`src/rtl/dmem_responder.sv`:
```
// ---------------------------------------------------------------------------
// dmem_responder
//
// Memory-side target for the core's load/store port. It holds a word-organised
// data RAM behind a valid/ready request channel and a valid/ready response
// channel. Only one transaction is outstanding at a time. Each access waits a
// configurable number of cycles before its response is presented.
//
// Parameters
//   DEPTH_WORDS  number of 32-bit words (power of two, >= 4)
//   LATENCY      wait cycles between request acceptance and response (0..15)
//
// Ports
//   clk_i        clock, all state updates on the rising edge
//   rst_i        asynchronous, active-low reset (RAM contents are kept)
//   req_valid_i  request present
//   req_ready_o  block can accept a request (high only in IDLE)
//   req_write_i  1 = store, 0 = load
//   req_addr_i   byte address
//   req_wdata_i  store data
//   req_be_i     store byte enables, bit k covers bits 8k+7:8k
//   rsp_valid_o  response present
//   rsp_ready_i  initiator accepts the response
//   rsp_rdata_o  load data, 0 for stores and errors
//   rsp_err_o    access was misaligned or out of range
//   busy_o       high in any state other than IDLE
// ---------------------------------------------------------------------------
module dmem_responder #(
    parameter int DEPTH_WORDS = 128,
    parameter int LATENCY     = 2
) (
    input  logic        clk_i,
    input  logic        rst_i,
    input  logic        req_valid_i,
    output logic        req_ready_o,
    input  logic        req_write_i,
    input  logic [31:0] req_addr_i,
    input  logic [31:0] req_wdata_i,
    input  logic [3:0]  req_be_i,
    output logic        rsp_valid_o,
    input  logic        rsp_ready_i,
    output logic [31:0] rsp_rdata_o,
    output logic        rsp_err_o,
    output logic        busy_o
);

    localparam int IDX_W = $clog2(DEPTH_WORDS);

    typedef enum logic [1:0] {
        IDLE,
        WAIT,
        RESP
    } state_t;

    state_t             state;
    logic [3:0]         count;
    logic               lat_write;
    logic [31:0]        lat_addr;
    logic [31:0]        lat_wdata;
    logic [3:0]         lat_be;

    logic [31:0]        mem [DEPTH_WORDS];

    logic               accept;
    logic               enter_resp;
    logic               acc_write;
    logic [31:0]        acc_addr;
    logic [31:0]        acc_wdata;
    logic [3:0]         acc_be;
    logic               acc_err;
    logic [IDX_W-1:0]   acc_index;
    logic [31:0]        rdata_next;
    logic               ram_we;

    // With zero latency the access executes on the accept edge itself, so the
    // live request fields are used while in IDLE; otherwise the latched copy.
    always_comb begin
        accept     = req_valid_i && req_ready_o;
        enter_resp = ((state == IDLE) && accept && (LATENCY == 0)) ||
                     ((state == WAIT) && (count == 4'd0));
        if (state == IDLE) begin
            acc_write = req_write_i;
            acc_addr  = req_addr_i;
            acc_wdata = req_wdata_i;
            acc_be    = req_be_i;
        end else begin
            acc_write = lat_write;
            acc_addr  = lat_addr;
            acc_wdata = lat_wdata;
            acc_be    = lat_be;
        end
        acc_err    = (acc_addr[1:0] != 2'b00) || (|acc_addr[31:IDX_W+2]);
        acc_index  = acc_addr[IDX_W+1:2];
        rdata_next = (!acc_write && !acc_err) ? mem[acc_index] : 32'd0;
        ram_we     = enter_resp && acc_write && !acc_err && rst_i;
    end

    // RAM storage is not reset; the write is gated by rst_i so a store that is
    // pending when reset arrives is never committed.
    always_ff @(posedge clk_i) begin
        if (ram_we) begin
            for (int k = 0; k < 4; k++) begin
                if (acc_be[k]) begin
                    mem[acc_index][8*k +: 8] <= acc_wdata[8*k +: 8];
                end
            end
        end
    end

    // Control FSM with registered handshake and response outputs. The
    // response fields are loaded on the edge entering RESP and held until the
    // initiator takes them; leaving RESP zeroes them again.
    always_ff @(posedge clk_i or negedge rst_i) begin
        if (!rst_i) begin
            state       <= IDLE;
            count       <= 4'd0;
            lat_write   <= 1'b0;
            lat_addr    <= 32'd0;
            lat_wdata   <= 32'd0;
            lat_be      <= 4'd0;
            req_ready_o <= 1'b1;
            rsp_valid_o <= 1'b0;
            rsp_rdata_o <= 32'd0;
            rsp_err_o   <= 1'b0;
            busy_o      <= 1'b0;
        end else begin
            case (state)
                IDLE: begin
                    if (accept) begin
                        lat_write   <= req_write_i;
                        lat_addr    <= req_addr_i;
                        lat_wdata   <= req_wdata_i;
                        lat_be      <= req_be_i;
                        req_ready_o <= 1'b0;
                        busy_o      <= 1'b1;
                        if (LATENCY == 0) begin
                            state       <= RESP;
                            rsp_valid_o <= 1'b1;
                            rsp_rdata_o <= rdata_next;
                            rsp_err_o   <= acc_err;
                        end else begin
                            state <= WAIT;
                            count <= 4'(LATENCY - 1);
                        end
                    end
                end
                WAIT: begin
                    if (count == 4'd0) begin
                        state       <= RESP;
                        rsp_valid_o <= 1'b1;
                        rsp_rdata_o <= rdata_next;
                        rsp_err_o   <= acc_err;
                    end else begin
                        count <= count - 4'd1;
                    end
                end
                RESP: begin
                    if (rsp_ready_i) begin
                        state       <= IDLE;
                        rsp_valid_o <= 1'b0;
                        rsp_rdata_o <= 32'd0;
                        rsp_err_o   <= 1'b0;
                        req_ready_o <= 1'b1;
                        busy_o      <= 1'b0;
                    end
                end
                default: begin
                    state <= IDLE;
                end
            endcase
        end
    end

endmodule

```
`config.mk`:
```
export PLATFORM = ihp-sg13g2
export DESIGN_NAME = dmem_responder
export DESIGN_NICKNAME = d
export VERILOG_FILES = /design/src/rtl/dmem_responder.sv
export SDC_FILE = /design/constraint.sdc
export NUM_CORES = 2
export LEC_CHECK = 0
export ABC_CLOCK_PERIOD_IN_PS = 1700
export BUFFER_PORTS_ARGS = -buffer_cell sg13g2_buf_4
export CAP_MARGIN = 20
export CORE_ASPECT_RATIO = 0.5
export CORE_MARGIN = 20
export CORE_UTILIZATION = 40
export DETAILED_ROUTE_END_ITERATION = 10
export HOLD_SLACK_MARGIN = 0.12
export PLACE_DENSITY_LB_ADDON = 0.08
export RECOVER_POWER = 100
export SLEW_MARGIN = 25
export SYNTH_ARGS = -nofsm -noshare
export SYNTH_HDL_FRONTEND = slang
export SYNTH_SLANG_ARGS = --single-unit
```
`constraint.sdc`:
```
create_clock -name clk_i -period 1.7 [get_ports clk_i]
set_input_delay 0.085 -clock clk_i [delete_from_list [all_inputs] [get_ports clk_i]]
set_output_delay 0.085 -clock clk_i [all_outputs]
set_load 0.005 [all_outputs]
```
==> impl_metrics.tcl <==
set metrics [dict create \
    status "finished with violations" \
    failed_checks "max-fanout violations, negative setup slack" \
    synthToLayoutAreaGrowth_pct 29.2 \
    hold_class "flop to flop" \
    clock_skew_ns 0.0321 \
    grt_pass1_vias 153177 \
    setup_tns_ns -3044.87 \
    root_buffer "buf_16" \
    drt-wirelength-per-cell_um 55.0 \
    drt_iter0_markers 9625 \
    drv_cap 0 \
    synth_top_area_cell "dfrbpq_1" \
    io_pins 109 \
    period_share_pct 170 \
    drv_fanout 9 \
    critical_path_arrival_ns 3.31 \
    die_width_mm 1.40 \
    cp-end-kind "flop" \
    cp_max_fo 5 \
    final_hold_viol_count 0 \
    netlist_instances 15322 \
    hold_start "rsp_valid_o$_DFFE_PN0P_" \
    wl_metal2_mm 534 \
    fp-row-count 178 \
    grt_max_degree 17 \
    synth.distinct_cells 37 \
    cts_max_level 7 \
    drive_gt1_share_pct 19.4 \
    fin_cells 22847 \
    clk_latency_ns 0.58 \
    highest_layer "Metal5" \
    cts_buffers 663 \
    vdd_drop_max_mv 63.8 \
    grt.total_usage_pct 15.5 \
    vias_per_cell 6.40 \
    setup_ws_ns -1.20 \
    via_count 146130 \
    grt_setup_unrepaired "true" \
    clock-sinks 4207 \
    clk_pin_slew_ns 0.03 \
    rr_startpoint "state[1]$_DFFE_PN0P_" \
    min_period_ns 2.90 \
    finalNetCount 22791 \
    max_freq_ghz 0.345 \
    cts_tree "done" \
    wl_metal4_mm 38.2 \
    drc 0 \
    startpoint "state[1]$_DFFE_PN0P_" \
    cts_buffer_depth 4 \
    synth-seq-area-share_pct 56.0 \
    ys_seq_elements 4207 \
    criticalPathCategory "flop to flop" \
    post-dp-hpwl_mm 991 \
    tapCellCount 0 \
    gr-total-overflow 0 \
    grt_pass1_wl_mm 1650 \
    slew_violations 0 \
    max-slew-margin-rel_pct 71.6 \
    utilization_pct 52.1 \
    ys_top_cells_by_area "dfrbpq_1, mux2_1, a22oi_1, buf_8, buf_4" \
    port-buffer-count 108 \
    drt-total-wl_mm 1260 \
    setup_viol 4215 \
    worst_pin_slew_ns 0.712 \
    start_util_pct 40.3 \
    syn_avg_cell_area_um2 24.0 \
    synth_area_um2 368000 \
    p_per_area_nw_per_um2 656 \
    synth_top_area_share_pct 56.0 \
    required_ns 2.11 \
    crit_path_start_kind "flop" \
    dp.cells 21737 \
    antenna_found_initial 27 \
    core_area_um2 912000 \
    wl_metal3_mm 661 \
    dr.pass1.iters 6 \
    die_h_um 718 \
    gp_congestion 0.576 \
    die-area_um2 1000000 \
    ant_nets 0 \
    p_leak_nw 31400 \
    ys_warn_count 1 \
]
-- timing repair --
action                                  CTS  global route
gates resized for setup                 201           239
pin swaps                               118           162
hold buffers                            167             0
endpoints found under the hold margin  2904             0
setup endpoints to repair              4128          4137
setup buffers                            85            71
-- routing by layer --
layer   track usage (%)  up-vias
Metal1                -    69842
Metal2             30.1    71569
Metal3             30.0     4336
Metal4            0.565      383
Metal5             1.02        -
-- final timing paths --
| path | endpoint | slack [ns] | cells past startpoint |
|---|---|---|---|
| hold / removal | rsp_valid_o$_DFFE_PN0P_ | 0.31 | 1 |
| min in group asynchronous | state[1]$_DFFE_PN0P_ | 1.17 | 4 |
| hold reg to reg | rsp_valid_o$_DFFE_PN0P_ | 0.31 | 1 |
| setup / recovery | rsp_rdata_o[12]$_DFFE_PN0P_ | -1.20 | 17 |
| setup reg to reg | rsp_rdata_o[12]$_DFFE_PN0P_ | -1.20 | 17 |
| max in group asynchronous | lat_wdata[2]$_DFFE_PN0P_ | -0.26 | 7 |
-- logic make-up after synthesis --
group	synth area share, %
muxes	24.1
DFF	56.0
and+or+nand+nor	5.47
other	0.00197
buffers and inverters	7.99
AOI/OAI and AO/OA	6.42
-- cell usage in the layout (no fill, tap or decap), types with 4 or more instances in the layout --
cell           synthesis  layout
a21o_1                43      41
a21oi_1              107     103
a21oi_2                1       5
a221oi_1             161     161
a22oi_1             1444    1444
and2_1                77      73
and2_2                 0       4
and3_1                17      15
and4_1                48      45
antennanp              0      16
buf_1                332    1081
buf_16                59    1003
buf_2                329     635
buf_4                400    1026
buf_8                650    1244
dfrbpq_1            4207    4204
dlygate4sd1_1          0      11
dlygate4sd2_1          0      16
dlygate4sd3_1          0     167
inv_1                 35      36
mux2_1              4884    4876
mux2_2                 0       8
nand2_1              688     667
nand2_2               35      56
nand2b_1              23      22
nand3_1              373     373
nand3b_1               5       5
nand4_1              223     223
nor2_1               230     188
nor2_2               365     407
nor2b_1               15      14
nor3_1                60      57
nor4_1                24      16
nor4_2                 7      15
o21ai_1              449     449
or2_1                 18      17
or4_1                  5       5
tiehi                  1    4096
-- final cells by class --
type | instances | area [um^2]
tie | 4096 | 29700
clock inverter | 1 | 5.44
fill | 47652 | 437000
sequential | 4207 | 206000
antenna | 16 | 87.1
clock buffer | 777 | 35200
multi-input combinational | 9308 | 133000
timing repair buffer | 4406 | 71200
inverter | 36 | 198
-- Yosys cell counts --
cell type,n
nand4_1,223
nor2_2,365
nand2_2,35
a21o_1,43
nand2b_2,1
buf_1,332
nor3_1,60
tiehi,1
and3_1,17
a21oi_2,1
nand3b_1,5
o21ai_1,449
nor2b_1,15
buf_16,59
or4_1,5
nand3_1,373
inv_2,1
nor2b_2,1
and4_1,48
nor2_1,230
dfrbpq_1,4207
nor4_2,7
buf_8,650
inv_1,35
and3_2,1
nand2_1,688
and2_1,77
buf_2,329
a22oi_1,1444
or3_1,3
nor4_1,24
a21oi_1,107
buf_4,400
a221oi_1,161
nand2b_1,23
mux2_1,4884
or2_1,18
-- report_power, final --
| group | switching [mW] | internal (mW) |
|---|---|---|
| Combinational | 44.5 | 31.2 |
| Clock | 34.0 | 66.3 |
| Sequential | 0.339 | 135 |
-- stage by stage --
stage / total power [mW] / hold slack [ns] / worst slack, ns / area, um^2
CTS: 308 / 0.120 / -1.09 / 473000
global placement: 207 / 0.278 / -1.37 / 432000
detailed placement: 207 / 0.280 / -1.36 / 432000
finish: 312 / 0.311 / -1.20 / 475000
floorplan: 164 / 0.182 / -0.120 / 398000
global route: 318 / 0.196 / -1.23 / 475000
-- critical path, cell delays in order (launching register included) --
cell	delay, ns
dfrbpq_2	0.18
or2_2	0.18
buf_8	0.11
buf_8	0.08
o21ai_1	0.13
buf_4	0.15
nor2_2	0.12
buf_8	0.11
buf_16	0.09
buf_8	0.10
buf_4	0.12
buf_2	0.10
a22oi_1	0.09
nand4_1	0.60
buf_8	0.22
a22oi_1	0.10
and4_1	0.20
a22oi_1	0.06
-- state kept, by name, summed over array words and instances, names as in the netlist --
name and cells:
mem 4096, lat_addr 32, lat_wdata 32, rsp_rdata_o 32
count 4, lat_be 4, state 2, busy_o 1
lat_write 1, req_ready_o 1, rsp_err_o 1, rsp_valid_o 1
(Power assumes the default switching activity.)
